`src/rtl/atendimento_terminais.sv`:
```
// Two-terminal service controller: grants, releases and per-terminal served counters.
// Optional session timeout guarded by SESSAO_TIMEOUT_EN.
module atendimento_terminais #(
    parameter int TMAX = 100,
    parameter int CW   = 8
) (
    input  logic          CLK,
    input  logic          RST,
    input  logic          REQ,
    input  logic          TERMINAL1,
    input  logic          TERMINAL2,
    input  logic          FIM1,
    input  logic          FIM2,
    output logic          ACK,
    output logic          NACK,
    output logic          OCUP1,
    output logic          OCUP2,
    output logic [CW-1:0] ATEND1,
    output logic [CW-1:0] ATEND2,
    output logic          TOUT1,
    output logic          TOUT2
);

    typedef enum logic {
        LIVRE   = 1'b0,
        OCUPADO = 1'b1
    } estado_t;

    estado_t       est1_q, est2_q;
    logic          prio_q;
    logic          ack_q, nack_q;
    logic [CW-1:0] atend1_q, atend2_q;
    logic [CW-1:0] atend1_d, atend2_d;
    logic          elig1, elig2, tie;
    logic          grant1, grant2;
    logic          to1, to2;

    // prio_q = 0 favours terminal 1 on a tie
    assign elig1  = REQ & TERMINAL1 & (est1_q == LIVRE);
    assign elig2  = REQ & TERMINAL2 & (est2_q == LIVRE);
    assign tie    = elig1 & elig2;
    assign grant1 = elig1 & (~elig2 | ~prio_q);
    assign grant2 = elig2 & (~elig1 | prio_q);

    assign atend1_d = (&atend1_q) ? atend1_q : atend1_q + 1'b1;
    assign atend2_d = (&atend2_q) ? atend2_q : atend2_q + 1'b1;

`ifdef SESSAO_TIMEOUT_EN
    logic [15:0] tmr1_q, tmr2_q;
    logic        tout1_q, tout2_q;

    assign to1 = (est1_q == OCUPADO) & ~FIM1 & (tmr1_q == 16'(TMAX - 1));
    assign to2 = (est2_q == OCUPADO) & ~FIM2 & (tmr2_q == 16'(TMAX - 1));

    always_ff @(posedge CLK) begin
        if (RST) begin
            tmr1_q  <= '0;
            tmr2_q  <= '0;
            tout1_q <= 1'b0;
            tout2_q <= 1'b0;
        end else begin
            tout1_q <= to1;
            tout2_q <= to2;
            if (grant1)
                tmr1_q <= '0;
            else if (est1_q == OCUPADO)
                tmr1_q <= tmr1_q + 16'd1;
            if (grant2)
                tmr2_q <= '0;
            else if (est2_q == OCUPADO)
                tmr2_q <= tmr2_q + 16'd1;
        end
    end

    assign TOUT1 = tout1_q;
    assign TOUT2 = tout2_q;
`else
    assign to1   = 1'b0;
    assign to2   = 1'b0;
    assign TOUT1 = 1'b0;
    assign TOUT2 = 1'b0;
`endif

    always_ff @(posedge CLK) begin
        if (RST) begin
            est1_q   <= LIVRE;
            est2_q   <= LIVRE;
            prio_q   <= 1'b0;
            ack_q    <= 1'b0;
            nack_q   <= 1'b0;
            atend1_q <= '0;
            atend2_q <= '0;
        end else begin
            ack_q  <= grant1 | grant2;
            nack_q <= REQ & ~elig1 & ~elig2;
            if (tie)
                prio_q <= ~prio_q;
            if (grant1) begin
                est1_q   <= OCUPADO;
                atend1_q <= atend1_d;
            end else if (est1_q == OCUPADO && (FIM1 || to1)) begin
                est1_q <= LIVRE;
            end
            if (grant2) begin
                est2_q   <= OCUPADO;
                atend2_q <= atend2_d;
            end else if (est2_q == OCUPADO && (FIM2 || to2)) begin
                est2_q <= LIVRE;
            end
        end
    end

    assign ACK    = ack_q;
    assign NACK   = nack_q;
    assign OCUP1  = (est1_q == OCUPADO);
    assign OCUP2  = (est2_q == OCUPADO);
    assign ATEND1 = atend1_q;
    assign ATEND2 = atend2_q;

endmodule

```
`config.mk`:
```
export PLATFORM = ihp-sg13g2
export DESIGN_NAME = atendimento_terminais
export DESIGN_NICKNAME = d
export VERILOG_FILES = /design/src/rtl/atendimento_terminais.sv
export SDC_FILE = /design/constraint.sdc
export NUM_CORES = 1
export LEC_CHECK = 0
export BUFFER_PORTS_ARGS = -buffer_cell sg13g2_buf_4
export CAP_MARGIN = 20
export CORE_AREA = 30 30 93 96
export CTS_BUF_LIST = sg13g2_buf_4 sg13g2_buf_8
export DETAILED_ROUTE_END_ITERATION = 8
export DIE_AREA = 0 0 123 126
export PLACE_DENSITY = 0.83
export SLEW_MARGIN = 20
export SYNTH_ARGS = -nofsm -noshare
export SYNTH_HDL_FRONTEND = slang
export SYNTH_SLANG_ARGS = --single-unit
```
`constraint.sdc`:
```
create_clock -name CLK -period 2.9 [get_ports CLK]
set_clock_uncertainty 0.1 [all_clocks]
set_input_delay 0.145 -clock CLK [delete_from_list [all_inputs] [get_ports CLK]]
set_output_delay 0.145 -clock CLK [all_outputs]
set_load 0.005 [all_outputs]
```
==> flow_summary_export.csv, run 1 <==
group,metric,value,unit
logic_synthesis,ys_seq_area_share,52.6,%
floorplanning,dieWidth,123,um
status,status,"complete, no violations",
finish,area_growth,30.5,%
logic_synthesis,synth_comb_area_leader,"simple AND/OR/NAND/NOR gates",
hold_path,hold_class,"in2reg",
logic_synthesis,syn_area,1960,um^2
finish,final_common_cell,"buf_4",
route,dr.pass1.iters,4,
floorplanning,ioPinCount,29,
logic_synthesis,synth_xor_xnor_area_share,2.23,%
sta,setup_ws,1.75,ns
logic_synthesis,synth_cells,119,
clock_tree,clock_path_buffers,2,
sta,tightest_slew,0.181,ns
sta,setup_viol,0,
sta,tns,0,ns
logic_synthesis,syn_area_per_cell,16.4,um^2
global_route,track_usage,3.40,%
logic_synthesis,synth_flop_cell,"dfrbpq_1",
global_route,grt_pass1_wl,5630,um
sta,max_slew_margin,92.8,%
setup_path,cp-startpoint,"ATEND1[0]$_SDFFE_PP0P_",
hold_path,min_from,"REQ",
logic_synthesis,yosys_warnings,1,
setup_path,cp_data_arrival_time,1.12,ns
setup_path,r2r-start,"ATEND1[0]$_SDFFE_PP0P_",
route,top_layer_used,"Metal4",
global_route,antenna_found_initial,0,
sta,hold_viol_final,0,
power,power.leakage,104,nW
sta,period_share,39.8,%
logic_synthesis,yosysTopAreaCellShare,52.6,%
placement,portBuffers,26,
placement,post-place-ws,1.74,ns
route,via_per_inst,5.32,
clock_tree,post-cts-setup-buffer-count,0,
placement,gp_congestion,0.506,
clock_tree,clk_latency,0.19,ns
global_route,grt_max_degree,9,
job,drv_cap,0,
setup_path,crit_buf_inv,0,
floorplanning,die_h,126,um
sta,maxSlewViolCount,0,
route,wl,3710,um
sta,rsz0062_at_grt,"no",
setup_path,path_max_fanout,8,
setup_path,cpLargestDelayFamily,"simple AND/OR/NAND/NOR gates",
floorplanning,core_area,4010,um^2
sta,layout_min_cycle_time,1.15,ns
finish,n_antenna_cell,0,
logic_synthesis,synthMuxAreaShare,0,%
floorplanning,nWellTaps,0,
placement,dpl.hpwl,3010,um
global_route,grt_pass1_vias,878,
floorplanning,dieArea,15500,um^2
setup_path,crit_path_cell_trace,"and3_1, and4_1, nand4_1, nor2_1, nor3_1",
floorplanning,initial_utilization,48.8,%
finish,drive_above_1_share,19.8,%
route,wl_metal3,1420,um
setup_path,slowest_stage,"and4_1",
clock_tree,clk_pin_slew_worst_paths,0.04,ns
logic_synthesis,synthSimpleGateAreaFrac,29.8,%
power,power_density,222,nW/um^2
setup_path,worstPathRequired,2.87,ns
route,wl_metal4,53,um
logic_synthesis,yosysUniqueCellTypes,24,
finish,final_cell_mix,"buf_4, dfrbpq_1, tiehi",
route,detailroute.via_count,915,
clock_tree,htreeDepth,2,
global_route,overflow,0,
sta,fanout_violations,0,
route,ant_nets,0,
clock_tree,cts.sinks,21,
route,metal2_length,2250,um
route,routedWlPerCell,21.6,um
setup_path,critPathMaxStageDelay,0.26,ns
sta,max_freq,867,MHz
clock_tree,cts_made_buffers,5,
setup_path,worstSetupEndpointType,"register",
logic_synthesis,synth-seq-cells,21,
clock_tree,root_buffer,"buf_4",
power,ir_drop,1.11,mV
sta,holdWs,0.0305,ns
floorplanning,rows,17,
finish,finalNetCount,178,
logic_synthesis,synth_top_cell_by_area,"dfrbpq_1",
logic_synthesis,synth_compound_area_share,10.6,%
placement,dpl-instance-area,2450,um^2
finish,fill_cells,211,
setup_path,critical_path_class,"reg2reg",
logic_synthesis,synth.area.top_cells,"dfrbpq_1, a21oi_1, nor2_1",
clock_tree,cts_tree,"built",
route,drtIter0Drc,65,
finish,fin_area,2550,um^2
setup_path,startpoint_type,"register",
route,route.detailed.drc,0,
## path summary, 6_finish.rpt
path,endpoint,cells after the start,slack [ns]
min,ACK$_SDFF_PP0_,3,0.03
max,ATEND1[6]$_SDFFE_PP0P_,5,1.75
min reg2reg,ATEND2[7]$_SDFFE_PP0P_,2,0.22
max reg2reg,ATEND1[6]$_SDFFE_PP0P_,5,1.75
## timing repair
item,in CTS,in global routing
resized for setup,0,0
hold buffers,1,0
hold endpoints to repair,1,0
## where the power goes
part,switching (W),internal (W),total [W]
Sequential,0.00000414,0.000399,0.000403
Clock,0.0000642,0.0000665,0.000131
Combinational,0.0000167,0.0000162,0.0000328
## cells in the mapped netlist (4+ instances only)
| library cell | instances |
|---|---|
| dfrbpq_1 | 21 |
| o21ai_1 | 6 |
| inv_1 | 5 |
| nand2_1 | 5 |
| nor3_1 | 9 |
| a21oi_1 | 14 |
| buf_1 | 4 |
| nor2_1 | 16 |
| nand4_1 | 4 |
| nor2b_1 | 4 |
| nand3_1 | 8 |
## per-layer routing
layer	GRT usage [%]	up-vias
Metal1	-	510
Metal2	9.35	388
Metal3	4.84	17
Metal4	0	0
Metal5	0	-
## metrics by stage
stage,total power [W],std cells,util [%]
floorplan,0.000424,140,-
global placement,0.000439,163,61.0
detailed placement,0.000440,163,61.0
CTS,0.000573,172,63.7
global route,0.000587,172,63.7
finish,0.000567,172,63.7
## logic make-up (layout without fill, tap and decap cells)
logic type                Yosys count  after routing
and+or+nand+nor                    61             61
other                               2             23
xor gates and xnor gates            3              3
buffers and inverters              10             42
DFF                                21             21
AOI/OAI and AO/OA                  22             22
## layout make-up
type	instances	area [um^2]	area share (%)
tie cells	23	167	6.54
flip-flops and latches	21	1030	40.3
clock inverters	3	16.3	0.640
repair buffers	29	408	16.0
inverters	5	27.2	1.07
multi-input cells	86	833	32.6
clock buffers	5	72.6	2.84
## flip-flops by register name, indices dropped and copies added (netlist names)
signal / count
OCUP1: 1
prio_q: 1
OCUP2: 1
ATEND2: 8
ATEND1: 8
ACK: 1
NACK: 1
## tightest hold or removal path, cell delays in order
cell     delay, ns
buf_4         0.07
nand2_1       0.04
nor2_1        0.03
No activity file was read; power rests on OpenSTA's default activity.
==> inputs of run 2 (changes only) <==
==> constraint.sdc (replaced) <==
create_clock -name CLK -period 1.1 [get_ports CLK]
set_clock_uncertainty 0.1 [all_clocks]
set_input_delay 0.055 -clock CLK [delete_from_list [all_inputs] [get_ports CLK]]
set_output_delay 0.055 -clock CLK [all_outputs]
set_load 0.005 [all_outputs]
==> run 2 against run 1 <==
Net effect:
- the run now ends with negative setup slack unresolved
- core utilization is 5.4 points higher
- power grew to 2.7 times the previous value
- final area increased by 8.5%
==> flow_summary_export.csv, run 2 (synthesis results as in run 1) <==
group,metric,value,unit
status,status,"complete, but fails checks",
status,violations,"negative setup slack",
sta,tightest_slew,0.190,ns
clock_tree,cts_tree,"built",
clock_tree,cts_made_buffers,5,
clock_tree,clk_latency,0.19,ns
route,wl_metal4,67,um
finish,n_antenna_cell,0,
placement,portBuffers,26,
floorplanning,nWellTaps,0,
setup_path,worstPathRequired,1.07,ns
sta,hold_viol_final,0,
setup_path,cp-startpoint,"OCUP2$_SDFFE_PP0P_",
setup_path,worstSetupEndpointType,"register",
sta,maxSlewViolCount,0,
finish,final_cells,193,
floorplanning,dieArea,15500,um^2
power,seq_power_share,69.8,%
route,via_per_inst,5.38,
power,swShare,15.8,%
finish,final_cell_mix,"buf_4, tiehi, buf_1",
sta,max_freq,902,MHz
global_route,track_usage,3.89,%
route,dr.pass1.iters,4,
route,drtIter0Drc,63,
finish,finalNetCount,199,
placement,gp_congestion,0.504,
floorplanning,initial_utilization,48.8,%
setup_path,r2r-start,"OCUP2$_SDFFE_PP0P_",
global_route,grt_max_degree,9,
clock_tree,root_buffer,"buf_4",
hold_path,hold_class,"in2reg",
global_route,overflow,0,
route,ant_nets,0,
global_route,grt_pass1_vias,991,
route,route.detailed.drc,0,
clock_tree,cts.sinks,21,
setup_path,crit_path_cell_trace,"nand3b_1, a21o_2, nor4_2, xnor2_1, nor2_1",
placement,dpl.hpwl,3530,um
floorplanning,dieWidth,123,um
power,switching_power,0.000240,W
setup_path,r2r_cells,5,
placement,post-place-ws,-0.0427,ns
setup_path,r2r-end,"ATEND2[4]$_SDFFE_PP0P_",
route,detailroute.via_count,1038,
floorplanning,core_area,4010,um^2
sta,max_slew_margin,92.4,%
power,p_clk_share,23.2,%
finish,area_growth,41.7,%
setup_path,cp_data_arrival_time,1.08,ns
power,power.leakage,89.7,nW
sta,layout_min_cycle_time,1.11,ns
route,routedWlPerCell,23.1,um
setup_path,crit_path_end,"ATEND2[4]$_SDFFE_PP0P_",
global_route,antenna_found_initial,0,
setup_path,path_max_fanout,5,
sta,setup_ws,-0.00848,ns
setup_path,slowest_stage,"dfrbpq_2",
route,wl,4460,um
power,p_comb_share,7.0,%
clock_tree,htreeDepth,2,
global_route,grt_pass1_wl,6620,um
floorplanning,ioPinCount,29,
setup_path,critPathMaxStageDelay,0.19,ns
power,ir_drop,3.41,mV
finish,fill_cells,219,
power,power_density,549,nW/um^2
route,wl_metal3,1680,um
sta,fanout_violations,0,
clock_tree,clock_path_buffers,2,
job,drv_cap,0,
setup_path,critical_path_class,"reg2reg",
route,metal2_length,2710,um
power,p_int,0.00128,W
clock_tree,clk_pin_slew_worst_paths,0.04,ns
sta,setup_viol,2,
finish,drive_above_1_share,25.4,%
setup_path,startpoint_type,"register",
power,total_power,0.00152,W
sta,period_share,101,%
placement,dp_cells,173,
route,top_layer_used,"Metal4",
sta,tns,-0.0108,ns
floorplanning,rows,17,
setup_path,rrSetupSlack,-0.008,ns
sta,rsz0062_at_grt,"yes",
finish,final_common_cell,"buf_4",
floorplanning,die_h,126,um
run 2: repair_timing:
item / 4_1_cts / 5_1_grt
setup buffers: 0 / 9
hold buffers: 3 / 0
setup endpoints to repair: 7 / 14
hold endpoints to repair: 9 / 0
gates resized for setup: 3 / 12
pin swaps: 2 / 14
run 2: final cells by class:
type	count	area [um^2]	area share, %
clock buffers	5	72.6	2.62
inverters	5	27.2	0.982
clock inverters	3	16.3	0.589
flip-flops and latches	21	1040	37.5
multi-input cells	86	865	31.2
repair buffers	50	582	21.0
tie cells	23	167	6.02
run 2: metal layers:
metal | global-route usage, % | vias up
Metal1 | - | 554
Metal3 | 5.52 | 19
Metal5 | 0 | -
Metal2 | 10.7 | 465
Metal4 | 0 | 0
run 2: worst min-delay path by stage:
stage | from | end | slack, ns | depth (start not counted)
2_1_floorplan | REQ | ACK$_SDFF_PP0_ | 0.05 | 2
3_3_place_gp | RST | ATEND2[7]$_SDFFE_PP0P_ | 0.12 | 2
3_5_place_dp | RST | ATEND1[7]$_SDFFE_PP0P_ | 0.12 | 2
4_1_cts | FIM1 | OCUP1$_SDFFE_PP0P_ | 0.003 | 3
5_1_grt | FIM1 | OCUP1$_SDFFE_PP0P_ | 0.004 | 3
6_report | FIM1 | OCUP1$_SDFFE_PP0P_ | 0.004 | 3
run 2: critical path, delay by kind of cell (launching register included):
family           cells  cell delay (ns)
AO/OA/AOI/OAI        1             0.18
AND/OR/NAND/NOR      3             0.39
flip-flops           1             0.19
XOR/XNOR             1             0.12
run 2: stage by stage:
step / util [%] / cell area, um^2 / hold slack [ns]
final: 69.1 / 2770 / 0.00419
after global routing: 69.1 / 2770 / 0.00405
after CTS: 66.6 / 2670 / 0.00290
after detailed placement: 62.9 / 2520 / 0.125
after global placement: 62.9 / 2520 / 0.120
after floorplan: - / 2110 / 0.0489
run 2: power groups by stage:
stage | logic [W] | clock network [W] | registers (W)
after floorplan | 0.0000456 | 0 | 0.00107
after global placement | 0.0000899 | 0 | 0.00107
after detailed placement | 0.0000922 | 0 | 0.00107
after CTS | 0.0000998 | 0.000368 | 0.00106
after global routing | 0.000117 | 0.000392 | 0.00106
final | 0.000107 | 0.000353 | 0.00106
==> inputs of run 3 (changes only) <==
--- a/config.mk
+++ b/config.mk
@@ -5,13 +5,12 @@
 export SDC_FILE = /design/constraint.sdc
 export NUM_CORES = 1
 export LEC_CHECK = 0
-export BUFFER_PORTS_ARGS = -buffer_cell sg13g2_buf_4
-export CAP_MARGIN = 20
+export BUFFER_PORTS_ARGS = -buffer_cell sg13g2_buf_2
 export CORE_AREA = 30 30 93 96
 export CTS_BUF_LIST = sg13g2_buf_4 sg13g2_buf_8
 export DETAILED_ROUTE_END_ITERATION = 8
 export DIE_AREA = 0 0 123 126
-export PLACE_DENSITY = 0.83
+export PLACE_DENSITY_LB_ADDON = 0.15
 export SLEW_MARGIN = 20
 export SYNTH_ARGS = -nofsm -noshare
 export SYNTH_HDL_FRONTEND = slang
==> run 3 against run 2 <==
Net effect:
- the run now ends clean
- core utilization decreased by 3.4 points
- die area unchanged
- non-clock buffer count unchanged
- count of clock-buffer cells in the layout unchanged
- critical path type unchanged
- critical endpoint is now ATEND2[5]$_SDFFE_PP0P_
==> flow_summary_export.csv, run 3 (synthesis results as in run 1) <==
group,metric,value,unit
power,swShare,16.0,%
clock_tree,cts.sinks,21,
setup_path,critPathMaxStageDelay,0.19,ns
sta,period_share,95.8,%
status,status,"complete, no violations",
sta,maxSlewViolCount,0,
global_route,grt_pass1_wl,6360,um
hold_path,hold_class,"in2reg",
route,routedWlPerCell,21.5,um
floorplanning,rows,17,
finish,fin_area,2630,um^2
route,detailroute.via_count,1039,
power,seq_power_share,69.8,%
finish,n_antenna_cell,0,
finish,seq_area,1030,um^2
power,power_density,576,nW/um^2
setup_path,critical_path_class,"reg2reg",
sta,tns,0,ns
setup_path,crit_buf_inv,1,
floorplanning,initial_utilization,48.8,%
global_route,track_usage,3.65,%
power,p_clk_share,23.5,%
global_route,grt_max_degree,9,
sta,max_slew_margin,92.9,%
route,route.detailed.drc,0,
floorplanning,nWellTaps,0,
placement,portBuffers,26,
route,via_per_inst,5.38,
power,p_int,0.00127,W
sta,layout_min_cycle_time,1.05,ns
finish,multi_input_area,860,um^2
power,switching_power,0.000242,W
floorplanning,dieArea,15500,um^2
setup_path,slowest_stage,"dfrbpq_2",
route,metal2_length,2390,um
power,power.leakage,96.9,nW
clock_tree,clk_pin_slew_worst_paths,0.05,ns
sta,rsz0062_at_grt,"yes",
job,drv_cap,0,
power,ir_drop,3.70,mV
placement,dpl-instance-area,2390,um^2
clock_tree,clk_latency,0.19,ns
finish,final_cell_mix,"buf_2, tiehi, dfrbpq_1",
finish,area_growth,34.7,%
route,wl_metal4,83,um
floorplanning,ioPinCount,29,
sta,fanout_violations,0,
power,total_power,0.00152,W
finish,final_common_cell,"buf_2",
finish,fill_cells,210,
route,wl,4150,um
finish,drive_above_1_share,23.3,%
clock_tree,cts_tree,"built",
placement,gp_congestion,0.491,
route,drtIter0Drc,95,
sta,setup_viol,0,
sta,max_freq,949,MHz
floorplanning,core_area,4010,um^2
global_route,overflow,0,
setup_path,worstSetupEndpointType,"register",
clock_tree,htreeDepth,2,
route,ant_nets,0,
setup_path,cpLargestDelayFamily,"simple AND/OR/NAND/NOR gates",
setup_path,path_max_fanout,4,
finish,finalNetCount,199,
placement,dpl.hpwl,3190,um
route,dr.pass1.iters,4,
global_route,grt_pass1_vias,1036,
floorplanning,dieWidth,123,um
setup_path,crit_path_cell_trace,"nand3b_1, buf_1, a21oi_2, nand4_1, o21ai_1, nor2_1",
sta,tightest_slew,0.178,ns
route,wl_metal3,1680,um
sta,holdWs,0.0387,ns
setup_path,worstPathRequired,1.08,ns
global_route,antenna_found_initial,0,
finish,final_core_utilization,65.7,%
clock_tree,clock_path_buffers,2,
floorplanning,die_h,126,um
setup_path,startpoint_type,"register",
sta,hold_viol_final,0,
power,p_comb_share,6.7,%
clock_tree,cts_made_buffers,5,
setup_path,cp_data_arrival_time,1.03,ns
clock_tree,root_buffer,"buf_4",
-- run 3: layer usage --
metal   part of all wire, %  global-route usage [%]  vias up
Metal1                    -                       -      553
Metal2                   58                    9.98      465
Metal3                   40                    5.25       21
Metal4                  2.0                       0        0
Metal5                    0                       0        -
-- run 3: through the flow --
stage               worst slack (ns)  instances
CTS                           0.0194        187
detailed placement           0.00523        174
finish                        0.0458        193
global placement              0.0459        174
floorplan                     0.0431        140
global route                 -0.0353        193
-- run 3: power by group through the flow --
stage	logic, W	clock network (W)	registers [W]
6_report	0.000101	0.000357	0.00106
3_5_place_dp	0.0000818	0	0.00107
4_1_cts	0.0000933	0.000370	0.00106
3_3_place_gp	0.0000809	0	0.00107
5_1_grt	0.000113	0.000404	0.00106
2_1_floorplan	0.0000456	0	0.00107
-- run 3: what timing repair did --
item	CTS	global route
pin swaps	0	9
resized for setup	1	10
hold buffers	5	0
hold endpoints to repair	7	0
setup buffers	0	6
cloned	0	0
endpoints found under the setup margin	2	13
-- run 3: path summary, 6_finish.rpt --
| kind | from | end | slack (ns) | cells after the start |
|---|---|---|---|---|
| max | OCUP2$_SDFFE_PP0P_ | ATEND2[5]$_SDFFE_PP0P_ | 0.05 | 6 |
| min | REQ | prio_q$_SDFFE_PP0P_ | 0.04 | 4 |
| max reg2reg | OCUP2$_SDFFE_PP0P_ | ATEND2[5]$_SDFFE_PP0P_ | 0.05 | 6 |
| min reg2reg | ATEND2[7]$_SDFFE_PP0P_ | ATEND2[7]$_SDFFE_PP0P_ | 0.21 | 2 |
-- run 3: cell type report --
type                       count  area share, %
multi-input combinational     86           32.6
sequential                    21           39.2
clock inverter                 3          0.620
tie                           23           6.34
timing repair buffer          50           17.4
inverter                       5           1.03
clock buffer                   5           2.75
-- run 3: worst min-delay path, cell delays in order --
cell	delay (ns)
buf_2	0.08
nand3_1	0.06
xnor2_1	0.08
nor2_1	0.03
